$ cat config.mk
export PLATFORM = asap7
export DESIGN_NAME = aes128_key_sched_ctrl
export DESIGN_NICKNAME = d
export VERILOG_FILES = /design/src/rtl/aes128_key_sched_ctrl.sv
export SDC_FILE = /design/constraint.sdc
export NUM_CORES = 1
export LEC_CHECK = 0
export ABC_AREA = 1
export BUFFER_PORTS_ARGS = -buffer_cell BUFx2_ASAP7_75t_R
export CAP_MARGIN = 20
export CORE_MARGIN = 1.5
export CORE_UTILIZATION = 50
export CORNER = TC
export DETAILED_ROUTE_END_ITERATION = 12
export PLACE_DENSITY = 0.83
export SLEW_MARGIN = 20
export SYNTH_ARGS = -nofsm -noshare
export SYNTH_HDL_FRONTEND = slang
export SYNTH_SLANG_ARGS = --single-unit
$ cat constraint.sdc
# times in ps, capacitances in fF
create_clock -name clk -period 424 [get_ports clk]
set_clock_uncertainty 10 [all_clocks]
set_input_delay 0 -clock clk [delete_from_list [all_inputs] [get_ports clk]]
set_output_delay 0 -clock clk [all_outputs]
set_load 1 [all_outputs]
$ cat src/rtl/aes128_key_sched_ctrl.sv
// Iterative AES-128 key-expansion controller.
// Loads a 128-bit cipher key and presents round keys 0..NUM_ROUNDS, one per accepted
// valid/ready handshake. SubWord uses an external combinational S-box slice.
module aes128_key_sched_ctrl #(
  parameter int unsigned NUM_ROUNDS = 10
) (
  input  logic         clk,
  input  logic         rst_n,
  input  logic         start,
  input  logic [127:0] key_in,
  input  logic         abort,
  output logic [31:0]  sub_word_in,
  input  logic [31:0]  sub_word_out,
  output logic [127:0] round_key,
  output logic [3:0]   round_key_idx,
  output logic         round_key_valid,
  input  logic         round_key_ready,
  output logic         busy,
  output logic         done
);

  localparam logic [3:0] LastRound = 4'(NUM_ROUNDS);

  typedef enum logic {StIdle, StEmit} state_e;

  state_e        state_q;
  logic [127:0]  key_q;
  logic [3:0]    round_q;
  logic          valid_q;
  logic          busy_q;
  logic          done_q;

  logic [31:0]   w0, w1, w2, w3;
  logic [31:0]   rot_word;
  logic [31:0]   temp;
  logic [31:0]   n0, n1, n2, n3;
  logic [127:0]  next_key;
  logic [3:0]    round_inc;
  logic          xfer;

  // Standard Rcon table; rounds outside 1..10 give zero.
  function automatic logic [7:0] rcon(input logic [3:0] r);
    logic [7:0] rc;
    case (r)
      4'd1:    rc = 8'h01;
      4'd2:    rc = 8'h02;
      4'd3:    rc = 8'h04;
      4'd4:    rc = 8'h08;
      4'd5:    rc = 8'h10;
      4'd6:    rc = 8'h20;
      4'd7:    rc = 8'h40;
      4'd8:    rc = 8'h80;
      4'd9:    rc = 8'h1b;
      4'd10:   rc = 8'h36;
      default: rc = 8'h00;
    endcase
    return rc;
  endfunction

  // Next round key from the current one; S-box lookup goes out through sub_word_in.
  always_comb begin
    w0          = key_q[127:96];
    w1          = key_q[95:64];
    w2          = key_q[63:32];
    w3          = key_q[31:0];
    rot_word    = {w3[23:0], w3[31:24]};
    sub_word_in = (state_q == StEmit) ? rot_word : 32'h0;
    round_inc   = round_q + 4'd1;
    temp        = sub_word_out ^ {rcon(round_inc), 24'h0};
    n0          = w0 ^ temp;
    n1          = w1 ^ n0;
    n2          = w2 ^ n1;
    n3          = w3 ^ n2;
    next_key    = {n0, n1, n2, n3};
    xfer        = valid_q && round_key_ready;
  end

  // Control FSM with registered outputs; abort overrides start and transfers.
  always_ff @(posedge clk or negedge rst_n) begin
    if (!rst_n) begin
      state_q <= StIdle;
      key_q   <= '0;
      round_q <= '0;
      valid_q <= 1'b0;
      busy_q  <= 1'b0;
      done_q  <= 1'b0;
    end else begin
      done_q <= 1'b0;
      if (abort) begin
        state_q <= StIdle;
        key_q   <= '0;
        round_q <= '0;
        valid_q <= 1'b0;
        busy_q  <= 1'b0;
      end else begin
        unique case (state_q)
          StIdle: begin
            if (start) begin
              state_q <= StEmit;
              key_q   <= key_in;
              round_q <= '0;
              valid_q <= 1'b1;
              busy_q  <= 1'b1;
            end
          end
          StEmit: begin
            if (xfer) begin
              if (round_q == LastRound) begin
                // Clearing the key keeps round_key at zero while idle.
                state_q <= StIdle;
                key_q   <= '0;
                round_q <= '0;
                valid_q <= 1'b0;
                busy_q  <= 1'b0;
                done_q  <= 1'b1;
              end else begin
                key_q   <= next_key;
                round_q <= round_inc;
              end
            end
          end
          default: begin
            state_q <= StIdle;
            valid_q <= 1'b0;
            busy_q  <= 1'b0;
          end
        endcase
      end
    end
  end

  assign round_key       = key_q;
  assign round_key_idx   = round_q;
  assign round_key_valid = valid_q;
  assign busy            = busy_q;
  assign done            = done_q;

endmodule
; Word-level counts from Yosys, hierarchy flattened
; Memory sizes are Yosys's and may differ from the RTL's.
; Index checks and enable logic that the tools add are counted.
[classes]
addsub = 1
n_eq_ne = 4
muxes = 25
bitwise = 6
n_reduce_logical = 3
[op_table]
columns = operator, count
row1 = $mux 128, 4
row2 = $pmux 128 s2, 1
row3 = $xor 32x32->32, 5
row4 = $mux 32, 1
row5 = $mux 4, 4
row6 = $mux 1, 12
row7 = $pmux 4 s2, 1
row8 = $ne 3x2->1 const B, 2
row9 = $add 4x1->4 const B, 1
row10 = $eq 4x4->1 const B, 1
row11 = $pmux 1 s2, 2
row12 = $ne 3x3->1 const B, 1
row13 = $reduce_and 3->1, 1
row14 = $reduce_and 2->1, 1
row15 = $logic_and 1x1->1, 1
row16 = $not 1->1, 1
[totals]
register_bits = 135
romBits = 128
in_bits = 165
word_cells = 45
mem_count = 1
[mem_list]
columns = memory, words, width, read_ports, rd_clocked_by_memory_dff, wr, line
row1 = (no name shown), 16, 8, 1, 0, 0, 44  ; case (r)

; Depth between registers and ports, before layout
; Gate-level depths: netlist of the first run.
; An unclocked memory read counts as a cell.
[depth]
depth_word = 11
depth_mapped = 12
mapped_depth_nobuf = 11

; Worst setup path after synthesis of the first run
; Ideal clock, no wire load.
[synth_path]
path_kind = reg-to-reg
start = register round_q[2], in the netlist round_key_idx[2]
end = register key_q[31], in the netlist round_key[31]
arrival_ps = 267.1
setup_slack_ps = 124.6
stages_incl_launch_ff = 12
path_buffers = 1
cell_sequence = DFFASRHQNx1 > BUFx12f > INVx8 > NAND2x2 > NOR2x2 > XOR2x1 > XOR2x2 > AND2x2 > NOR2x1 > NAND2x1 > NAND3x1 > AOI21x1
[synth_via]
elab_chain_len = 11
elab_cells_between_ends = 12
cone_classes = add/sub: 1 / eq/ne: 1 / mux: 4 / bitwise: 5 / memory: 1
[synth_rtl]
columns = item, line
row1 = from (decl), 28  ; logic [3:0] round_q;
row2 = from (signal assigned), 118  ; round_q <= round_inc;
row3 = $add 4x1->4, 68  ; round_inc = round_q + 4'd1;
row4 = $mem_v2 16x8, n/a
row5 = $xor 32x32->32, 69  ; temp = sub_word_out ^ {rcon(round_inc), 24'h0};
row6 = $xor 32x32->32, 70  ; n0 = w0 ^ temp;
row7 = $xor 32x32->32, 71  ; n1 = w1 ^ n0;
row8 = $xor 32x32->32, 72  ; n2 = w2 ^ n1;
row9 = $xor 32x32->32, 73  ; n3 = w3 ^ n2;
row10 = $mux 128 *, 108  ; if (round_q == LastRound) begin
row11 = $mux 128 *, 107  ; if (xfer) begin
row12 = $pmux 128 s2 *, 96  ; unique case (state_q)
row13 = $mux 128 *, 89  ; if (abort) begin
row14 = to (signal assigned), 100  ; key_q <= key_in;
row15 = to (signal assigned), 117  ; key_q <= next_key;
row16 = to (decl), 27  ; logic [127:0] key_q;
; Every way passes the cells marked *; elsewhere a longest branch is shown, timed or not. The select of a mux whose other input is x is not followed.
; A chain may end at the register's enable or synchronous reset.

; Worst setup path after layout of the first run
[layout_path]
start = register round_q[1], in the netlist round_key_idx[1]
end = register key_q[12], in the netlist round_key[12]
[layout_via]
elab_chain_len = 5
[layout_rtl]
columns = item, line
row1 = $eq 4x4->1, 108
row2 = $mux 128, 108
row3 = $mux 128, 107
row4 = $pmux 128 s2, 96
row5 = $mux 128, 89
; No other way between the ends. The select of a mux whose other input is x is not followed.

==> results of run 1 <==
[layer usage]
metal,part of all wire [%],vias to the layer above
M6,0,0
M2,26,7497
M7,0,-
M1,-,5087
M4,17,309
M3,51,1697
M5,7.0,0
[how the worst max path moves through the flow]
stage                                       startpoint                        end  slack, ps  cells past startpoint
final                     round_key_idx[1]$_DFFE_PN0P_  round_key[12]$_DFFE_PN0P_          9                      9
after global routing      round_key_idx[1]$_DFFE_PN0P_  round_key[20]$_DFFE_PN0P_          9                      9
after CTS                 round_key_idx[1]$_DFFE_PN0P_   round_key[7]$_DFFE_PN0P_         41                      9
after detailed placement  round_key_idx[1]$_DFFE_PN0P_  round_key[92]$_DFFE_PN0P_         65                      8
after global placement    round_key_idx[1]$_DFFE_PN0P_  round_key[92]$_DFFE_PN0P_         70                      8
after floorplan           round_key_idx[2]$_DFFE_PN0P_  round_key[31]$_DFFE_PN0P_        125                     11
[synthesized netlist by cell type, drive strengths merged]
cell type / instances
AO21: 85
NOR2: 58
AND2: 17
BUF: 64
DFFASRHQN: 135
AOI22: 1
OAI21: 24
AO22: 8
XOR2: 55
OA211: 24
NAND2: 28
XNOR2: 31
OA21: 28
AND3: 67
NOR3: 2
INV: 172
AOI221: 1
NAND3: 13
TIEHI: 1
OR2: 2
AO32: 25
AOI21: 39
AO221: 64
OR3: 1
[layout make-up]
type                    instances  share of cell area (%)
repair buffers                921                    32.5
multi-input cells             573                    32.1
flip-flops and latches        135                    24.4
inverters                     172                    3.80
tie cells                     135                    2.82
clock buffers                  18                    1.69
well taps                     118                    1.64
clock inverters                14                   0.981
[state kept, by name, indices dropped and copies added, names as in the netlist]
register and cells:
state_q 1, round_key_idx 4, done 1, round_key 128
busy 1
[repair_timing]
item / 4_1_cts / 5_1_grt
setup buffers: 0 / 0
endpoints found under the hold margin: 205 / 120
hold buffers: 304 / 267
[worst max-delay path: stages, from the launching register on]
cell and delay, ps:
DFFASRHQNx1 81, INVx8 16, NAND2x2 16, NOR2x1 21, OR3x1 60, INVx4 57, AO32x1 39, BUFx2 20
AO21x2 22, BUFx2 20
[power breakdown]
part	total (uW)	switching [uW]	internal (uW)
registers	405	47.4	358
clock network	377	185	192
logic	784	380	404
total	1570	612	954
[logic make-up (layout without fill, tap and decap cells)]
family / count (synthesis) / after routing / synth area share, %
AO/OA/AOI/OAI: 299 / 299 / 26.5
XOR/XNOR: 86 / 86 / 10.4
buffers and inverters: 236 / 1125 / 10.5
flip-flops: 135 / 135 / 38.7
other: 1 / 135 / 0.0330
AND/OR/NAND/NOR: 188 / 188 / 13.9
[through the flow]
step                std cells  util (%)  area (sq um)
floorplan                1079         -           138
detailed placement       1482      62.4           162
CTS                      1818      73.2           190
global route             2086      80.9           209
global placement         1482      62.4           162
finish                   2086      80.9           209
==> summary.txt, run 1 <==
Yosys
  – Post-synthesis sequential area ratio: 38.7%
  – Post-synth top area cell: DFFASRHQNx1
  – Area contributors post-synth: DFFASRHQNx1 39%, XOR2x2 6.5%, AO221x2 6.2%
  – Top-area cell type share of the netlist area: 38.7%
  – Number of distinct library cells after synthesis: 38
  – Gate Count Post-Synth: 945
  – Synth warnings: 1
  – Mean Syn Cell Area: 0.140 sq um
  – #FFs+latches synth: 135
  – Mapped Area: 132 sq um

Setup path
  – Worst-path maximum fanout: 53
  – Reg-to-reg critical path endpoint: round_key[12]$_DFFE_PN0P_
  – Critical Path AT: 472 ps
  – Reg2reg start: round_key_idx[1]$_DFFE_PN0P_
  – R2R setup slack: 9 ps
  – CP Class: flip-flop to flip-flop
  – Critical Path Start Type: flip-flop
  – R2R depth: 9
  – Setup crit end kind: flip-flop
  – Worst endpoint required time: 480 ps

Floorplanning
  – Starting density of the core: 51.1%
  – Row count: 59
  – Die height: 19.3 microns
  – DIE WIDTH: 19.3 microns
  – Core area: 259 sq um
  – Io pins: 332
  – Die Area: 371 sq um

Route
  – Routed vias/inst: 6.99
  – Via Count: 14590
  – Remaining DRCs: 0
  – Post-DRT Antenna Nets: 0
  – Routed len/inst: 2.40 microns
  – M2 WL: 1290 microns
  – DRT Pass-1 Iters: 4
  – M4 wire length: 827 microns
  – M3 wire len: 2540 microns
  – Final wirelength: 5010 microns
  – Iter 0 DRT Violations: 396

Global routing
  – First-pass GRT wire length: 6240 microns
  – GRT Residual Overflow: 0
  – Global Route Usage Sum: 13.2%
  – M3 Track Usage GR: 26.7%
  – Busiest grt layer: M2
  – Largest net degree at the start of global routing: 113
  – GR Util M4: 6.28%
  – M2 Use GR: 27.2%
  – Vias in the first global route: 11742

STA
  – RSZ-0062 raised after global routing: false
  – Max transition margin: 42.1%
  – Setup_tns: 0 ps
  – Period utilization: 97.9%
  – Min Tclk post-route: 415 ps
  – Slew @ Worst Pin: 185 ps
  – Final hold vios: 0
  – Final Max Slew Viols: 0
  – Slack of the critical path: 8.76 ps
  – # setup viols final: 0
  – Final hold slack: 3.93 ps
  – Peak Freq: 2.41 GHz

Clocking
  – Clock transition at path regs: 16 ps
  – Later-pin clock latency in the skew report: 86 ps
  – CTS root buffer: BUFx4
  – Max Root-Sink Buffers: 2
  – Clk sinks: 135
  – # H-tree levels: 4
  – CTS tree: built
  – Total CTS buffers: 17

Power and ir drop
  – Maximum vdd ir drop: 4.01 mV
  – Leak pwr: 0.164 uW
  – Cell area power density: 7480 nW/um^2
  – Final Power: 1570 uW

Worst hold path
  – End of the worst hold path: round_key[91]$_DFFE_PN0P_
  – Hold Crit Class: primary input to flip-flop
  – HP Start: key_in[91]
  – Hold path depth: 6

Cells and area
  – Most frequent cells in the layout: 900 x BUFx2, 164 x INVx1, 135 x DFFASRHQNx1, 135 x TIEHIx1, 67 x AND3x1
  – Most frequent standard cell in the layout excluding fill and tap cells: BUFx2
  – Register Area: 51.2 sq um
  – Diodes inserted: 0
  – Nets: 2120
  – Fillcell total: 910
  – Share of cells above drive strength 1: 61.1%
  – Synth-to-Final Area Change: 58.2%
  – Multi-input gate area: 67.3 sq um

Place
  – Gpl congestion: 0.581
  – Buffers added on ports: 331
  – Setup slack at placement: 65.3 ps
  – HPWL Detailed: 2720 microns

Flow run
  – Max Cap Viol: 0

Outcome
  – Status: finished, final reports clean
Note: power is estimated with default switching activity, not from simulation.
==> inputs of run 2 (changes only) <==
--- a/config.mk
+++ b/config.mk
@@ -5,7 +5,6 @@
 export SDC_FILE = /design/constraint.sdc
 export NUM_CORES = 1
 export LEC_CHECK = 0
-export ABC_AREA = 1
 export BUFFER_PORTS_ARGS = -buffer_cell BUFx2_ASAP7_75t_R
 export CAP_MARGIN = 20
 export CORE_MARGIN = 1.5
==> run 2 against run 1 <==
Against the previous run: fmax shrank 1.6%; first-iteration DRC count is 4.8% higher; sequential cell count unchanged; count of clock-buffer cells in the layout rose by 5; largest power group unchanged; power shrank 7.8%; clock power up 5%; utilization is 2.1 points higher; final area decreased by 1.2%; sequential power is 3% lower; critical path depth shrank 1.
==> summary.txt, run 2 <==
Yosys
  – Most frequent cells after synthesis: 138 x INVx1, 135 x DFFASRHQNx1, 97 x AO32x1, 88 x XNOR2x2, 73 x AO21x1
  – Top-area cell type share of the netlist area: 40.1%
  – Mapped Area: 127 sq um
  – Gate Count Post-Synth: 883
  – Area contributors post-synth: DFFASRHQNx1 40%, XNOR2x2 11%, AO32x1 8.9%
  – Mean Syn Cell Area: 0.144 sq um
  – Top-count cell post-synth: INVx1
  – Async SR Flop Fraction: 100%
  – Post-synth top area cell: DFFASRHQNx1
  – Synth warnings: 1
  – Number of distinct library cells after synthesis: 35
  – #FFs+latches synth: 135
  – Most used DFF post-synth: DFFASRHQNx1
  – Post-synthesis sequential area ratio: 40.1%

Clocking
  – Max Root-Sink Buffers: 2
  – Clk sinks: 135
  – CTS root buffer: BUFx4
  – CTS tree: built
  – Total CTS buffers: 17
  – Later-pin clock latency in the skew report: 85 ps
  – Clock transition at path regs: 17 ps
  – # H-tree levels: 4

STA
  – Final hold vios: 0
  – Final Max Slew Viols: 0
  – Peak Freq: 2.37 GHz
  – Max transition margin: 15.4%
  – Setup_tns: 0 ps
  – Min Tclk post-route: 422 ps
  – RSZ-0062 raised after global routing: false
  – # setup viols final: 0
  – Slew @ Worst Pin: 271 ps
  – Period utilization: 99.5%

Power and ir drop
  – Cell area power density: 6970 nW/um^2
  – Maximum vdd ir drop: 3.20 mV
  – Final Power: 1440 uW
  – Leak pwr: 0.163 uW

Cells and area
  – Synth-to-Final Area Change: 62.4%
  – Fillcell total: 796
  – Final instance area: 207 sq um
  – Fin cells: 2052
  – Nets: 2089
  – Diodes inserted: 0
  – Most frequent standard cell in the layout excluding fill and tap cells: BUFx2
  – Share of cells above drive strength 1: 59.9%
  – Most frequent cells in the layout: 933 x BUFx2, 138 x INVx1, 135 x DFFASRHQNx1, 135 x TIEHIx1, 97 x AO32x1
  – Max FFs per register: 128

Setup path
  – Critical Path AT: 488 ps
  – CP Class: flip-flop to flip-flop
  – Worst-path maximum fanout: 71
  – Reg2reg start: round_key_idx[1]$_DFFE_PN0P_
  – Setup crit end kind: flip-flop
  – Worst endpoint required time: 490 ps
  – Critical Path Start Type: flip-flop
  – Crit. Startpoint: round_key_idx[1]$_DFFE_PN0P_

Floorplanning
  – Starting density of the core: 51.1%
  – Core area: 249 sq um
  – Io pins: 332
  – Die Area: 360 sq um
  – Row count: 58
  – Die height: 19.0 microns
  – DIE WIDTH: 19.0 microns

Route
  – Post-DRT Antenna Nets: 0
  – Iter 0 DRT Violations: 415
  – Via Count: 14941
  – Final wirelength: 5160 microns
  – DRT Pass-1 Iters: 4
  – Remaining DRCs: 0
  – Routed vias/inst: 7.28
  – Routed len/inst: 2.51 microns

Global routing
  – GRT Residual Overflow: 0
  – Global Route Usage Sum: 13.1%
  – First-pass GRT wire length: 6160 microns
  – Largest net degree at the start of global routing: 82
  – Vias in the first global route: 11552

Worst hold path
  – HP Start: sub_word_out[23]
  – Hold Crit Class: primary input to flip-flop

Flow run
  – Max Cap Viol: 0

Place
  – Buffers added on ports: 331
  – Cells after DPL: 1418
  – HPWL Detailed: 2710 microns
  – Placed inst area: 158 sq um
  – Gpl congestion: 0.555

Outcome
  – Status: finished, final reports clean
[run 2: area by class of cell]
type / count / area (sq um) / share of cell area (%)
Tie cell: 135 / 5.90 / 2.85
Timing Repair Buffer: 953 / 70.5 / 34.0
Multi-Input combinational cell: 539 / 64.6 / 31.2
Clock inverter: 8 / 0.729 / 0.352
Inverter: 143 / 6.34 / 3.06
Tap cell: 116 / 3.38 / 1.63
Clock buffer: 23 / 4.43 / 2.14
Sequential cell: 135 / 51.2 / 24.7
[run 2: path summary, 6_finish.rpt]
path / to / slack [ps] / cells past startpoint
max reg2reg: round_key[101]$_DFFE_PN0P_ / 2 / 8
min: round_key[119]$_DFFE_PN0P_ / 3 / 7
max: round_key[101]$_DFFE_PN0P_ / 2 / 8
min in group asynchronous: round_key[53]$_DFFE_PN0P_ / 3 / 6
min reg2reg: busy$_DFFE_PN0P_ / 69 / 2
max in group asynchronous: round_key[98]$_DFFE_PN0P_ / 324 / 6
[run 2: per-stage QoR]
stage | utilization, % | hold slack (ps) | setup slack [ps]
after floorplan | - | -31.2 | 114
after global placement | 63.2 | 20.5 | 79.1
after detailed placement | 63.2 | 21.5 | 76.3
after CTS | 73.9 | -57.3 | 44.6
after global routing | 83.0 | -0.647 | 3.14
final | 83.0 | 2.68 | 1.94
[run 2: power by group]
group          leakage (uW)  internal, uW  total, uW  switching [uW]
Clock               0.00744           224        394             170
Combinational         0.134           363        656             293
Sequential           0.0212           336        394            57.9
Total                 0.163           923       1440             521
[run 2: critical path, stage by stage (launching register included)]
cell and delay, ps:
DFFASRHQNx1 94, OR4x2 69, AND2x4 29, AND2x4 47, AO32x1 56, BUFx2 20
AO21x1 22, BUFx2 19, BUFx2 19
[run 2: metal layers]
metal | routed length, microns | up-vias | track usage (%)
M1 | - | 5092 | -
M2 | 1360 | 7686 | 27.8
M3 | 2660 | 1849 | 26.8
M4 | 828 | 310 | 5.02
M5 | 298 | 2 | 4.67
M6 | 1 | 2 | 0
M7 | 2 | - | 0
[run 2: repair_timing]
item,CTS,global route
hold endpoints to repair,203,108
hold buffers,292,311
setup buffers,0,0
[run 2: cell families (layout without fill, tap and decap cells)]
family          after synthesis  in the layout  share of synthesized area [%]
other cells                   1            135                         0.0343
buf+inv                     208           1127                           9.17
compound gates              332            332                           30.3
flops                       135            135                           40.1
xor+xnor                    102            102                           12.8
simple gates                105            105                           7.55
==> inputs of run 3 (changes only) <==
--- a/config.mk
+++ b/config.mk
@@ -10,7 +10,9 @@
 export CORE_MARGIN = 1.5
 export CORE_UTILIZATION = 50
 export CORNER = TC
+export CTS_BUF_LIST = BUFx8_ASAP7_75t_R
 export DETAILED_ROUTE_END_ITERATION = 12
+export HOLD_SLACK_MARGIN = 15.0
 export PLACE_DENSITY = 0.83
 export SLEW_MARGIN = 20
 export SYNTH_ARGS = -nofsm -noshare
==> run 3 against run 2 <==
Against the previous run: the run now ends with setup timing unresolved; combinational power down 3.7%; non-clock buffer count decreased by 47; register-to-register slack got worse by 7 ps; count of clock-buffer cells in the layout shrank 5; clock power fell by 20%; critical path depth shrank 1; global-route usage fell by 0.13 points; sequential share of layout area rose by 0.54 points; setup slack lost 6.9 ps; utilization fell by 1.8 points; via count decreased by 2.1%; sequential cell count stayed put; largest cell class unchanged; largest power group unchanged.
==> summary.txt, run 3 (synthesis gave the netlist of run 2 again) <==
Setup path
  – Cell family with most CP delay: simple AND/OR/NAND/NOR gates
  – Critical Path Start Type: flip-flop
  – Critical Path AT: 476 ps
  – CP cell instances: OR4x2, AND2x4, AND2x4, AO32x1, BUFx2, AO21x1, BUFx2
  – Worst endpoint required time: 471 ps
  – Slowest cell on the critical path: DFFASRHQNx1
  – Max stage delay on crit path: 94 ps
  – CP Class: flip-flop to flip-flop
  – Worst-path maximum fanout: 71
  – Setup crit end kind: flip-flop
  – WP buf/inv: 2

Route
  – Via Count: 14633
  – Final wirelength: 5010 microns
  – Remaining DRCs: 0
  – Iter 0 DRT Violations: 421
  – Routed vias/inst: 7.30
  – Post-DRT Antenna Nets: 0
  – DRT Pass-1 Iters: 4
  – Routed len/inst: 2.50 microns

Worst hold path
  – Hold Crit Class: primary input to flip-flop

Floorplanning
  – Io pins: 332
  – Die Area: 360 sq um
  – Die height: 19.0 microns
  – DIE WIDTH: 19.0 microns
  – Core area: 249 sq um
  – Row count: 58
  – Starting density of the core: 51.1%

Global routing
  – First-pass GRT wire length: 6110 microns
  – Vias in the first global route: 11496
  – Largest net degree at the start of global routing: 82
  – Global Route Usage Sum: 13.0%
  – GRT Residual Overflow: 0

STA
  – Max transition margin: 23.5%
  – Final hold vios: 0
  – Period utilization: 101%
  – Peak Freq: 2.33 GHz
  – Setup_tns: -6.76 ps
  – Min Tclk post-route: 429 ps
  – Final hold slack: 17.9 ps
  – Final Max Slew Viols: 0
  – Slack of the critical path: -5.01 ps
  – Slew @ Worst Pin: 245 ps
  – # setup viols final: 2

Power and ir drop
  – Leak pwr: 0.157 uW
  – Cell area power density: 6620 nW/um^2
  – Maximum vdd ir drop: 3.09 mV

Flow run
  – Max Cap Viol: 0

Outcome
  – Failing checks: setup timing
  – Status: finished, violations left

Clocking
  – Max Root-Sink Buffers: 2
  – Later-pin clock latency in the skew report: 64 ps
  – CTS root buffer: BUFx8
  – CTS tree: built
  – Clock transition at path regs: 18 ps
  – Total CTS buffers: 17
  – CTS Hold Bufs: 292
  – # H-tree levels: 4
  – Clk sinks: 135
  – Post-CTS Setup Repair Bufs: 0

Cells and area
  – Share of cells above drive strength 1: 58.8%
  – Synth-to-Final Area Change: 58.9%
  – Most frequent cells in the layout: 885 x BUFx2, 139 x INVx1, 135 x DFFASRHQNx1, 135 x TIEHIx1, 97 x AO32x1
  – Util after Layout: 81.2%
  – Fillcell total: 844
  – Diodes inserted: 0
  – Most frequent standard cell in the layout excluding fill and tap cells: BUFx2
  – Nets: 2042
  – Final instance area: 203 sq um
  – Max FFs per register: 128

Place
  – Gpl congestion: 0.555
  – Placed inst area: 158 sq um
  – HPWL Detailed: 2710 microns
  – Setup slack at placement: 76.3 ps
  – Buffers added on ports: 331
-- run 3: routing by layer --
metal / wire length, microns / vias up / share of wire (%) / track usage [%]
M7: 0 / - / 0 / 0
M6: 5 / 2 / 0.10 / 0
M5: 282 / 6 / 5.6 / 4.75
M4: 822 / 284 / 16 / 5.18
M3: 2580 / 1793 / 52 / 26.1
M2: 1320 / 7550 / 26 / 27.9
M1: - / 4998 / - / -
-- run 3: power breakdown --
group	switching, uW	internal [uW]	total [uW]
Combinational	285	347	632
Sequential	57.0	335	392
Clock	161	156	317
Total	503	838	1340
-- run 3: per-stage QoR --
step | power (uW) | instances
floorplan | 735 | 1017
global placement | 869 | 1417
detailed placement | 876 | 1418
CTS | 1250 | 1741
global route | 1370 | 2005
finish | 1340 | 2005
-- run 3: area by class of cell --
class	instances	area (sq um)	share of cell area (%)
Sequential cell	135	51.2	25.3
Inverter	143	6.34	3.13
Clock inverter	13	1.01	0.497
Clock buffer	18	3.15	1.55
Tap cell	116	3.38	1.67
Tie cell	135	5.90	2.91
Timing Repair Buffer	906	67.0	33.1
Multi-Input combinational cell	539	64.6	31.9
-- run 3: path summary, 6_finish.rpt --
| check | start | end | slack (ps) | cells after the start |
|---|---|---|---|---|
| setup / recovery | round_key_idx[1]$_DFFE_PN0P_ | round_key[114]$_DFFE_PN0P_ | -5 | 7 |
| min in group asynchronous | rst_n | round_key[53]$_DFFE_PN0P_ | 19 | 6 |
| hold / removal | key_in[112] | round_key[112]$_DFFE_PN0P_ | 18 | 6 |
| max in group asynchronous | rst_n | busy$_DFFE_PN0P_ | 305 | 6 |
| setup reg to reg | round_key_idx[1]$_DFFE_PN0P_ | round_key[114]$_DFFE_PN0P_ | -5 | 7 |
| hold reg to reg | busy$_DFFE_PN0P_ | busy$_DFFE_PN0P_ | 68 | 2 |
-- run 3: tightest hold or removal path, stage by stage --
cell    delay, ps
BUFx2          15
BUFx2          17
BUFx2          17
AO32x1         19
AO21x1         19
BUFx2          19
